### src/rtl/reg_display_scanner.sv
// Register-bank hex display scanner: manual select or timed auto-scan, with freeze.
// Optional build macro SEG_LEADING_ZERO_BLANK_EN blanks leading zero digits.
module reg_display_scanner #(
    parameter int N_REGS      = 8,
    parameter int REG_W       = 16,
    parameter int HOLD_CYCLES = 50_000_000,
    parameter int SEL_W       = $clog2(N_REGS),
    parameter int DIGITS      = REG_W / 4
) (
    input  logic                    clk,
    input  logic                    rst_n,
    input  logic [N_REGS*REG_W-1:0] regs_flat,
    input  logic [SEL_W-1:0]        sel,
    input  logic                    auto_en,
    input  logic                    step,
    input  logic                    freeze,
    output logic [SEL_W-1:0]        cur_idx,
    output logic [7*DIGITS-1:0]     displ
);

    localparam int CNT_W = $clog2(HOLD_CYCLES);
    localparam logic [CNT_W-1:0] CNT_LAST = CNT_W'(HOLD_CYCLES - 1);

    logic [SEL_W-1:0]    idx_r, idx_s, idx_inc_s;
    logic [CNT_W-1:0]    cnt_r, cnt_s;
    logic                auto_q_r, auto_q_s;
    logic [7*DIGITS-1:0] displ_r, displ_s;
    logic [REG_W-1:0]    val_s;
    logic                blank_s;

    function automatic logic [6:0] seg7(input logic [3:0] nib);
        logic [6:0] s;
        case (nib)
            4'h0: s = 7'h40;
            4'h1: s = 7'h79;
            4'h2: s = 7'h24;
            4'h3: s = 7'h30;
            4'h4: s = 7'h19;
            4'h5: s = 7'h12;
            4'h6: s = 7'h02;
            4'h7: s = 7'h78;
            4'h8: s = 7'h00;
            4'h9: s = 7'h10;
            4'hA: s = 7'h08;
            4'hB: s = 7'h03;
            4'hC: s = 7'h46;
            4'hD: s = 7'h21;
            4'hE: s = 7'h06;
            4'hF: s = 7'h0E;
            default: s = 7'h7F;
        endcase
        return s;
    endfunction

    // Walk digits from the top so a run of leading zeros can be tracked
    function automatic logic [7*DIGITS-1:0] seg_word(input logic [REG_W-1:0] v, input logic blank);
        logic [7*DIGITS-1:0] w;
        logic [3:0]          nib;
        logic                lead;
        w    = '0;
        lead = 1'b1;
        for (int k = DIGITS - 1; k >= 0; k--) begin
            nib = v[4*k +: 4];
`ifdef SEG_LEADING_ZERO_BLANK_EN
            lead = lead && (nib == 4'h0) && (k != 0);
`else
            lead = 1'b0;
`endif
            w[7*k +: 7] = (blank || lead) ? 7'h7F : seg7(nib);
        end
        return w;
    endfunction

    // Register select for the display value, blanking out-of-range indices
    always_comb begin
        val_s   = '0;
        blank_s = (int'(idx_r) >= N_REGS);
        for (int i = 0; i < N_REGS; i++) begin
            val_s = (idx_r == SEL_W'(i)) ? regs_flat[i*REG_W +: REG_W] : val_s;
        end
    end

    // Next index, dwell counter and edge detector; an auto_en rise seen while frozen stays pending
    always_comb begin
        idx_inc_s = (int'(idx_r) >= N_REGS - 1) ? '0 : idx_r + SEL_W'(1);
        idx_s     = idx_r;
        cnt_s     = cnt_r;
        auto_q_s  = auto_q_r;
        displ_s   = displ_r;
        if (!freeze) begin
            auto_q_s = auto_en;
            displ_s  = seg_word(val_s, blank_s);
            if (!(auto_en && auto_q_r)) begin
                idx_s = sel;
                cnt_s = '0;
            end else if (step || (cnt_r == CNT_LAST)) begin
                idx_s = idx_inc_s;
                cnt_s = '0;
            end else begin
                cnt_s = cnt_r + CNT_W'(1);
            end
        end else begin
            idx_s    = idx_r;
            cnt_s    = cnt_r;
            auto_q_s = auto_q_r;
            displ_s  = displ_r;
        end
    end

    // State registers; reset overrides freeze
    always_ff @(posedge clk) begin
        if (!rst_n) begin
            idx_r    <= '0;
            cnt_r    <= '0;
            auto_q_r <= 1'b0;
            displ_r  <= seg_word('0, 1'b0);
        end else begin
            idx_r    <= idx_s;
            cnt_r    <= cnt_s;
            auto_q_r <= auto_q_s;
            displ_r  <= displ_s;
        end
    end

    // Outputs come straight from registers
    always_comb begin
        cur_idx = idx_r;
        displ   = displ_r;
    end

endmodule

### config.mk
export PLATFORM = ihp-sg13g2
export DESIGN_NAME = reg_display_scanner
export DESIGN_NICKNAME = d
export VERILOG_FILES = /design/src/rtl/reg_display_scanner.sv
export SDC_FILE = /design/constraint.sdc
export NUM_CORES = 1
export LEC_CHECK = 0
export BUFFER_PORTS_ARGS = -buffer_cell sg13g2_buf_2
export CORE_MARGIN = 24
export CORE_UTILIZATION = 30
export CTS_CLUSTER_DIAMETER = 80
export DETAILED_ROUTE_END_ITERATION = 10
export HOLD_SLACK_MARGIN = 0.06
export PLACE_DENSITY = 0.59
export SLEW_MARGIN = 30
export SYNTH_ARGS = -nofsm -noshare
export SYNTH_HDL_FRONTEND = slang
export SYNTH_SLANG_ARGS = --single-unit
### constraint.sdc
create_clock -name clk -period 1.3 [get_ports clk]
set_input_delay 0.26 -clock clk [delete_from_list [all_inputs] [get_ports clk]]
set_output_delay 0.26 -clock clk [all_outputs]
set_load 0.1 [all_outputs]
==> results.txt, run 1 <==
Die Area - 0.0451 mm²
Mean Syn Cell Area - 15.8 µm²
VDD IR max - 24.3 mV
Max-fanout violation count - 1
Clk slew on worst S/H paths - 0.03 ns
Final setup fails - 46
Worst setup EP type - flop
CP Class - flop to flop
Max Fanout on Critical Path - 7
Initial detailed-routing violation count - 203
Fin crit share - 109%
Worst Reg-to-Reg Cells - 9
Final wirelength - 22900 µm
Reg-to-Reg End - displ[17]
Num CTS Buffers - 17
Vias/cell - 5.27
Tap Cells - 0
Area added between synthesis and finish - 54.0%
Clk_skew - 0.00317 ns
Setup_tns - -2.46 ns
Min-delay src - auto_en
Synth cell count leaders - 69 x nor2_1, 58 x dfrbpq_1, 49 x a21oi_1, 47 x o21ai_1, 30 x mux2_1
Initial antenna violation count - 0
Filler instances - 1595
Max Transition Viols Final - 0
Max Cap Viol - 0
# rows - 42
Worst setup SP type - flop
Via count of the first global-routing pass - 5175
Failing checks - fanout limit, setup timing
Hpwl dp - 19000 µm
First-pass GRT wire length - 34200 µm
Core area - 0.0261 mm²
Fin worst setup slack - -0.118 ns
Area share of the largest cell type after synthesis - 35.0%
Antenna cell count - 0
Worst hold path depth - 3
GRT Overall Usage - 6.72%
Post-synthesis cell count - 513
Worst-skew pair later-pin latency - 0.29 ns
Yosys cell types - 36
Normalized max-slew margin - 90.5%
Vias post-DR - 4767
CTS H-tree depth - 4
NumNets Final - 1027
WHS Endpoint - auto_q_r
Largest net degree at the start of global routing - 17
IO buf count - 166
R2R Setup Slk - -0.12 ns
DRT antenna net count - 0
CTS tree - built
Pwr Density - 560 mW/mm²
Per-cell routed wire length - 25.4 µm
Synth Warn # - 1
Pre-antenna DRT Iters - 4
Worst r2r src - cur_idx[1]
Chip width - 212 µm
Max Fclk - 705 MHz
Overflow after GRT - 0
Die Y - 212 µm
Final hold violation count - 0
Most used DFF post-synth - dfrbpq_1
Power Total - 7.00 mW
Top post-synthesis cells by area - dfrbpq_1 35%, mux4_1 9.9%, mux2_1 6.7%
Clock Path Buffers - 2
Ports - 167
Crit path time final - 1.42 ns
WHS - 0.187 ns
Synthesized cell area - 0.00811 mm²
Register bit total from synthesis - 58
Lkg Pwr - 930 nW
Arrival @ worst endpoint - 1.58 ns
Synth area leader - dfrbpq_1
Worst Tran Pin Value - 0.237 ns
Root buf cell - buf_8
CP Data Required Time - 1.47 ns
DRC errors left - 0
Share of cells above drive strength 1 - 38.1%
RSZ-0062 raised after global routing - yes
Worst hold path class - input port to flop
Global placement routability congestion - 0.644
Post-synthesis sequential area ratio - 35.0%
# clock sinks - 58
Status - complete, but fails checks
Top-count cell post-synth - nor2_1
Starting Density - 31.1%
==> sequential cells by signal, summed over array words and instances (netlist names) <==
register	flops
cnt_r	26
displ	28
auto_q_r	1
cur_idx	3
==> kinds of logic after synthesis <==
group / after synthesis / share of synthesized area, %
AOI/OAI and AO/OA: 123 / 15.2
other: 1 / 0.0895
and+or+nand+nor: 200 / 21.5
muxes: 51 / 16.6
xor gates and xnor gates: 25 / 4.47
DFF: 58 / 35.0
buffers and inverters: 55 / 7.14
==> cells in the final DEF, fill, tap and decap left out, types with 21 or more instances in the layout <==
cell | synthesis | final
mux4_1 | 21 | 21
buf_8 | 9 | 26
a21oi_1 | 49 | 35
tiehi | 1 | 58
o21ai_1 | 47 | 47
nor2_2 | 2 | 36
dfrbpq_1 | 58 | 54
nor2_1 | 69 | 35
nand2_1 | 28 | 23
buf_1 | 12 | 117
buf_2 | 16 | 202
mux2_1 | 30 | 25
==> how the worst max path moves through the flow <==
stage               start   endpoint  slack, ns  depth (start not counted)
6_report       cur_idx[1]  displ[17]      -0.12                          9
5_1_grt        cur_idx[2]  displ[24]      -0.22                         10
4_1_cts        cur_idx[2]   displ[3]      -0.13                          8
3_5_place_dp   cur_idx[2]   displ[7]      -0.12                         10
3_3_place_gp   cur_idx[2]  displ[15]      -0.13                          9
2_1_floorplan  cur_idx[2]  displ[23]      -0.30                          9
==> per-layer routing <==
metal	track usage, %	vias up	routed length [µm]
Metal5	0	-	0
Metal3	13.0	56	12200
Metal4	0	0	268
Metal2	13.8	2108	10500
Metal1	-	2603	-
==> timing repair <==
action                     4_1_cts  5_1_grt
gates cloned                     0        0
pin swaps                       53       24
hold buffers                     0        0
setup buffers                   21        9
resized for setup               78       40
setup endpoints to repair       54       57
==> layout make-up <==
| class | instances | area [µm²] | area share [%] |
|---|---|---|---|
| flip-flops and latches | 58 | 2850 | 22.8 |
| clock buffers | 26 | 815 | 6.52 |
| multi-input cells | 399 | 4950 | 39.6 |
| clock inverters | 6 | 32.7 | 0.261 |
| repair buffers | 343 | 3320 | 26.6 |
| tie cells | 58 | 421 | 3.37 |
| inverters | 14 | 103 | 0.828 |
==> power breakdown <==
part / internal (mW) / switching, mW / total, mW
sequential: 2.53 / 0.0398 / 2.57
clock: 1.93 / 0.730 / 2.66
combinational: 0.797 / 0.968 / 1.77
==> metrics by stage <==
stage          worst slack (ns)  area (µm²)  utilization (%)  cells
2_1_floorplan            -0.296        8730                -    570
3_3_place_gp             -0.132       10900             41.9    845
3_5_place_dp             -0.123       10900             41.9    845
4_1_cts                  -0.126       12300             47.3    898
5_1_grt                  -0.221       12500             47.9    904
6_report                 -0.118       12500             47.9    904
==> critical path, stage by stage, from the launching register on <==
cell      delay (ns)
dfrbpq_2        0.26
mux2_1          0.19
mux4_1          0.18
a221oi_1        0.10
buf_2           0.15
buf_1           0.08
and2_2          0.10
a21oi_2         0.03
mux2_1          0.12
o21ai_1         0.08
Note: power is estimated with default switching activity, not from simulation.
==> run 2: changes to the inputs <==
--- a/config.mk
+++ b/config.mk
@@ -6,7 +6,7 @@
 export NUM_CORES = 1
 export LEC_CHECK = 0
 export BUFFER_PORTS_ARGS = -buffer_cell sg13g2_buf_2
-export CORE_MARGIN = 24
+export CORE_MARGIN = 20
 export CORE_UTILIZATION = 30
 export CTS_CLUSTER_DIAMETER = 80
 export DETAILED_ROUTE_END_ITERATION = 10
==> run 2 against run 1 <==
Effect of this change:
- the run still ends with fanout limit, setup timing unresolved
- count of clock-buffer cells in the layout stayed put
- sequential power about the same
- sequential share of layout area is 0.063 points higher
- critical path type unchanged
- largest power group unchanged
==> results.txt, run 2 (same netlist as run 1, synthesis figures left out) <==
Tap Cells - 0 (unchanged)
Worst Reg-to-Reg Cells - 8 (-1)
Via count of the first global-routing pass - 5141 (-0.66%)
Number of flip-flops under the largest register name - 28 (unchanged)
WHS Endpoint - cur_idx[0]
Filler instances - 1593 (-0.13%)
Net switching power - 1.72 mW (-1.2%)
Per-cell routed wire length - 24.6 µm (-2.8%)
Most frequent cells in the layout - 197 x buf_2, 117 x buf_1, 58 x tiehi
GRT Overall Usage - 7.07% (+0.36 points)
Clk_skew - 0.00681 ns (+0.00364 ns)
Final hold violation count - 0 (unchanged)
DRT antenna net count - 0 (unchanged)
Worst hold path class - input port to flop
CP Class - flop to flop
Status - complete, but fails checks
Switching share of power - 24.7% (-0.19 points)
Most common cell after layout, fill and taps aside - buf_2
Antenna cell count - 0 (unchanged)
VDD IR max - 26.2 mV (+7.9%)
Int Pwr - 5.24 mW (-0.24%)
CP Data Required Time - 1.47 ns (about the same)
Die Area - 0.0418 mm² (-7.4%)
Share of cells above drive strength 1 - 37.7% (-0.37 points)
Overflow after GRT - 0 (unchanged)
Crit path time final - 1.44 ns (+0.0173 ns)
Failing checks - fanout limit, setup timing
Max Fclk - 697 MHz (-1.2%)
Global placement routability congestion - 0.668 (+3.7%)
Die Y - 204 µm (-3.8%)
Layout Cell Area excl Fill - 0.0125 mm² (-0.28%)
Max Transition Viols Final - 0 (unchanged)
Area of placed instances - 0.0109 mm² (-0.30%)
Hpwl dp - 18000 µm (-5.3%)
Worst setup EP type - flop
Worst-skew pair later-pin latency - 0.30 ns (about the same)
Setup_tns - -2.74 ns (-0.283 ns)
Pre-antenna DRT Iters - 4 (unchanged)
Comb power frac - 25.1% (about the same)
Normalized max-slew margin - 90.6% (about the same)
Final wirelength - 22100 µm (-3.6%)
Fin worst setup slack - -0.135 ns (-0.0173 ns)
Vias/cell - 5.22 (-1.1%)
GRT Metal2 Usage - 14.5% (+0.73 points)
Flop pwr share - 36.9% (+0.2 points)
# clock sinks - 58 (unchanged)
Root buf cell - buf_8
Final setup fails - 52 (+13%)
Arrival @ worst endpoint - 1.61 ns (+0.03 ns)
CTS tree - built
NumNets Final - 1020 (-0.68%)
Max Fanout on Critical Path - 7 (unchanged)
Vias post-DR - 4679 (-1.8%)
Min-delay src - rst_n
Lkg Pwr - 934 nW (+0.52%)
Initial detailed-routing violation count - 156 (-23%)
Core area - 0.0261 mm² (unchanged)
Post-CTS Hold Fix Bufs - 0 (unchanged)
Starting Density - 31.1% (unchanged)
Max Cap Viol - 0 (unchanged)
Worst r2r src - cur_idx[2]
R2R Setup Slk - -0.14 ns (-0.02 ns)
Initial antenna violation count - 0 (unchanged)
# rows - 42 (unchanged)
Num CTS Buffers - 17 (unchanged)
Metal3 usage - 13.7% (+0.70 points)
Pwr Density - 559 mW/mm² (-0.21%)
Clk slew on worst S/H paths - 0.03 ns (about the same)
First-pass GRT wire length - 33400 µm (-2.4%)
DRC errors left - 0 (unchanged)
Area added between synthesis and finish - 53.6%
Worst Tran Pin Value - 0.236 ns (-0.000745 ns)
Clock Path Buffers - 2 (unchanged)
Reg-to-Reg End - displ[23]
Clock power share - 38.0% (about the same)
Chip width - 204 µm (-3.8%)
Worst hold path depth - 3 (unchanged)
Max-fanout violation count - 1 (unchanged)
Worst setup SP type - flop
GR Util Metal4 - 0% (unchanged)
Ports - 167 (unchanged)
IO buf count - 166 (unchanged)
Busiest grt layer - Metal2
RSZ-0062 raised after global routing - yes
Fin crit share - 110% (+1.3 points)
Largest net degree at the start of global routing - 17 (unchanged)
CTS H-tree depth - 4 (unchanged)
## run 2: cell count changes in the layout (fill, tap and decap cells not counted), sizes merged
cell / before / now
buf: 369 / 362
## run 2: worst max path at each step
stage          startpoint         to  slack, ns  cells after the start
6_report       cur_idx[2]  displ[23]      -0.14                      8
4_1_cts        cur_idx[2]   displ[0]      -0.10                      9
3_3_place_gp   cur_idx[1]  displ[12]      -0.13                      9
3_5_place_dp   cur_idx[2]  displ[14]      -0.14                      8
2_1_floorplan  cur_idx[2]  displ[23]      -0.30                      9
5_1_grt        cur_idx[2]  displ[24]      -0.22                     10
## run 2: stage by stage
| stage | worst slack, ns | cells | total power, mW | hold slack, ns | utilization, % |
|---|---|---|---|---|---|
| after detailed placement | -0.143 | 835 | 4.15 | 0.289 | 41.8 |
| final | -0.135 | 897 | 6.96 | 0.178 | 47.8 |
| after global routing | -0.220 | 897 | 7.25 | 0.179 | 47.8 |
| after floorplan | -0.296 | 570 | 3.68 | 0.270 | - |
| after global placement | -0.129 | 835 | 4.15 | 0.284 | 41.8 |
| after CTS | -0.103 | 888 | 6.92 | 0.164 | 46.8 |
## run 2: what timing repair did
item | in CTS | in global routing
endpoints found under the hold margin | 0 | 0
endpoints found under the setup margin | 54 | 56
resized for setup | 67 | 43
setup buffers | 21 | 11
pin swaps | 56 | 33
## run 2: power by group through the flow
stage / clock network, mW / logic (mW) / registers, mW
finish: 2.64 / 1.75 / 2.57
global placement: 0 / 1.56 / 2.59
detailed placement: 0 / 1.56 / 2.59
CTS: 2.69 / 1.66 / 2.57
global route: 2.79 / 1.88 / 2.58
floorplan: 0 / 0.782 / 2.89
## run 2: cell type report
cell class	count	area [µm²]	share of cell area, %
flip-flops and latches	58	2850	22.9
multi-input cells	399	4960	39.8
clock inverters	6	32.7	0.262
clock buffers	26	815	6.54
tie cells	58	421	3.38
repair buffers	336	3280	26.3
inverters	14	102	0.816
## run 2: metal layers
| layer | up-vias | wire (µm) |
|---|---|---|
| Metal2 | 2046 | 10100 |
| Metal5 | - | 12 |
| Metal4 | 2 | 241 |
| Metal1 | 2592 | - |
| Metal3 | 39 | 11700 |
## run 2: worst max-delay path, stage by stage, from the launching register on
cell and delay, ns:
dfrbpq_2 0.24, buf_1 0.10, mux2_1 0.16, mux4_1 0.18, a221oi_1 0.09, buf_2 0.14
mux2_1 0.17, a221oi_1 0.18, nor2_1 0.06
==> run 3: changes to the inputs <==
--- a/config.mk
+++ b/config.mk
@@ -11,8 +11,7 @@
 export CTS_CLUSTER_DIAMETER = 80
 export DETAILED_ROUTE_END_ITERATION = 10
 export HOLD_SLACK_MARGIN = 0.06
-export PLACE_DENSITY = 0.59
-export SLEW_MARGIN = 30
+export SLEW_MARGIN = 20
 export SYNTH_ARGS = -nofsm -noshare
 export SYNTH_HDL_FRONTEND = slang
 export SYNTH_SLANG_ARGS = --single-unit
==> run 3 against run 2 <==
Effect of this change:
- the run still ends with fanout limit, setup timing unresolved
- clock power hardly changed
- combinational power hardly changed
- count of clock-buffer cells in the layout stayed put
- cell count is 2.9% higher
- power is 0.12% lower
- worst hold slack worse by 0.0076 ns
- maximum frequency is 0.53% lower
- sequential power hardly changed
- global-route usage is 0.060 points higher
- cell area is 0.96% higher
- critical path depth stayed put
- highest routed layer is now Metal4
==> results.txt, run 3 (same netlist as run 1, synthesis figures left out) <==
NumNets Final - 1046 (+2.5%)
Max Cap Viol - 0 (unchanged)
RSZ-0062 raised after global routing - yes
Initial detailed-routing violation count - 184 (+18%)
Clk_skew - 0.0116 ns (+0.00479 ns)
Die Y - 204 µm (unchanged)
Multi-input logic area - 0.00497 mm² (+0.11%)
Flop pwr share - 37.0% (about the same)
CTS tree - built
Clock Path Buffers - 2 (unchanged)
Most frequent cells in the layout - 203 x buf_2, 142 x buf_1, 58 x tiehi
# rows - 42 (unchanged)
Slowest stage cell, crit path - dfrbpq_2
Register area - 0.00285 mm² (unchanged)
Post-CTS Hold Fix Bufs - 0 (unchanged)
Die Area - 0.0418 mm² (unchanged)
Setup_tns - -2.90 ns (-0.159 ns)
Tap Cells - 0 (unchanged)
Status - complete, but fails checks
Antenna cell count - 0 (unchanged)
Placed Instances - 851 (+1.9%)
Max Fanout on Critical Path - 8 (+1)
Core area - 0.0261 mm² (unchanged)
Net switching power - 1.73 mW (+0.52%)
Pre-CTS setup slack - -0.163 ns (-0.0202 ns)
CP Data Required Time - 1.47 ns (about the same)
Failing checks - fanout limit, setup timing
Final wirelength - 22500 µm (+1.9%)
Starting Density - 31.1% (unchanged)
CTS H-tree depth - 4 (unchanged)
Non-Filler Instances - 923 (+2.9%)
Comb power frac - 25.1% (about the same)
Clk slew on worst S/H paths - 0.03 ns (about the same)
Switching share of power - 24.8% (+0.16 points)
DRC errors left - 0 (unchanged)
Via count of the first global-routing pass - 5214 (+1.4%)
Crit path time final - 1.44 ns (+0.00771 ns)
Fin worst setup slack - -0.143 ns (-0.00771 ns)
VDD IR max - 12.1 mV (-54%)
Arrival @ worst endpoint - 1.62 ns (about the same)
Num CTS Buffers - 17 (unchanged)
Power Total - 6.95 mW (-0.12%)
Initial antenna violation count - 0 (unchanged)
Lkg Pwr - 929 nW (-0.53%)
Area added between synthesis and finish - 55.0%
Root buf cell - buf_8
WHS - 0.171 ns (-0.00761 ns)
Per-cell routed wire length - 24.4 µm (-0.92%)
Critical-path cell list - buf_8, mux2_1, mux4_1, a221oi_1, buf_2, mux2_1, a221oi_1, nor2_1
# clock sinks - 58 (unchanged)
Vias post-DR - 4840 (+3.4%)
Overflow after GRT - 0 (unchanged)
Max-fanout violation count - 1 (unchanged)
Final setup fails - 34 (-35%)
CP Class - flop to flop
Number of flip-flops under the largest register name - 28 (unchanged)
Vias/cell - 5.24 (+0.53%)
Max stage delay on crit path - 0.25 ns (about the same)
Chip width - 204 µm (unchanged)
Fin crit share - 111% (+0.59 points)
Ports - 167 (unchanged)
Worst setup EP type - flop
DRT antenna net count - 0 (unchanged)
Max Transition Viols Final - 0 (unchanged)
Global placement routability congestion - 0.659 (-1.4%)
First-pass GRT wire length - 33900 µm (+1.6%)
Filler instances - 1556 (-2.3%)
Pre-antenna DRT Iters - 4 (unchanged)
Final hold violation count - 0 (unchanged)
Share of cells above drive strength 1 - 36.8% (-0.84 points)
Worst-skew pair later-pin latency - 0.30 ns (about the same)
Pwr Density - 553 mW/mm² (-1.1%)
Normalized max-slew margin - 90.6% (about the same)
Largest net degree at the start of global routing - 17 (unchanged)
IO buf count - 166 (unchanged)
Worst setup SP type - flop
Worst hold path class - input port to flop
Max Fclk - 693 MHz (-0.53%)
Worst Tran Pin Value - 0.235 ns (-0.00176 ns)
Hpwl dp - 18100 µm (+0.87%)
GRT Overall Usage - 7.13% (+0.060 points)
Clock power share - 37.9% (about the same)
Most common cell after layout, fill and taps aside - buf_2
Int Pwr - 5.23 mW (-0.33%)
## run 3: cell types whose count changed in the layout (fill, tap and decap cells not counted), sizes merged
cell  before  now
buf      362  388
## run 3: per-layer routing
layer   up-vias  global-route usage, %  wire length, µm
Metal3       49                   13.2            11400
Metal1     2644                      -                -
Metal4        0                 0.0528              266
Metal2     2147                   15.4            10900
Metal5        -                      0                0
## run 3: area by class of cell
class	count	area share, %
multi-input cells	399	39.5
repair buffers	362	27.0
flip-flops and latches	58	22.6
clock buffers	26	6.48
tie cells	58	3.35
inverters	14	0.822
clock inverters	6	0.260
## run 3: per-stage QoR
stage	area [µm²]	util [%]
after floorplan	8730	-
after global placement	10900	41.9
after detailed placement	10900	41.9
after CTS	12300	47.1
after global routing	12600	48.3
final	12600	48.3
## run 3: power groups by stage
| stage | Sequential, mW | Clock, mW | Combinational, mW |
|---|---|---|---|
| detailed placement | 2.60 | 0 | 1.55 |
| CTS | 2.58 | 2.68 | 1.66 |
| floorplan | 2.89 | 0 | 0.782 |
| global route | 2.58 | 2.77 | 1.87 |
| finish | 2.57 | 2.63 | 1.75 |
| global placement | 2.60 | 0 | 1.54 |
## run 3: worst max-delay path, delay by kind of cell (launching register included)
kind                   cells  cell delay (ns)
buffers and inverters      2             0.25
multiplexers               3             0.52
AND/OR/NAND/NOR            1             0.05
flip-flops                 1             0.25
AO/OA/AOI/OAI              2             0.24
## run 3: worst paths after layout
check | startpoint | to | slack [ns] | cells past startpoint
worst min register to register | displ[17] | displ[17] | 0.30 | 2
worst min-delay path | rst_n | displ[22] | 0.17 | 3
worst max-delay path | cur_idx[2] | displ[23] | -0.14 | 8
worst max register to register | cur_idx[2] | displ[23] | -0.14 | 8
## run 3: timing repair
action                                  4_1_cts  5_1_grt
endpoints found under the setup margin       54       57
gates resized for setup                      56       51
setup buffers                                26       14
pin swaps                                    36       41
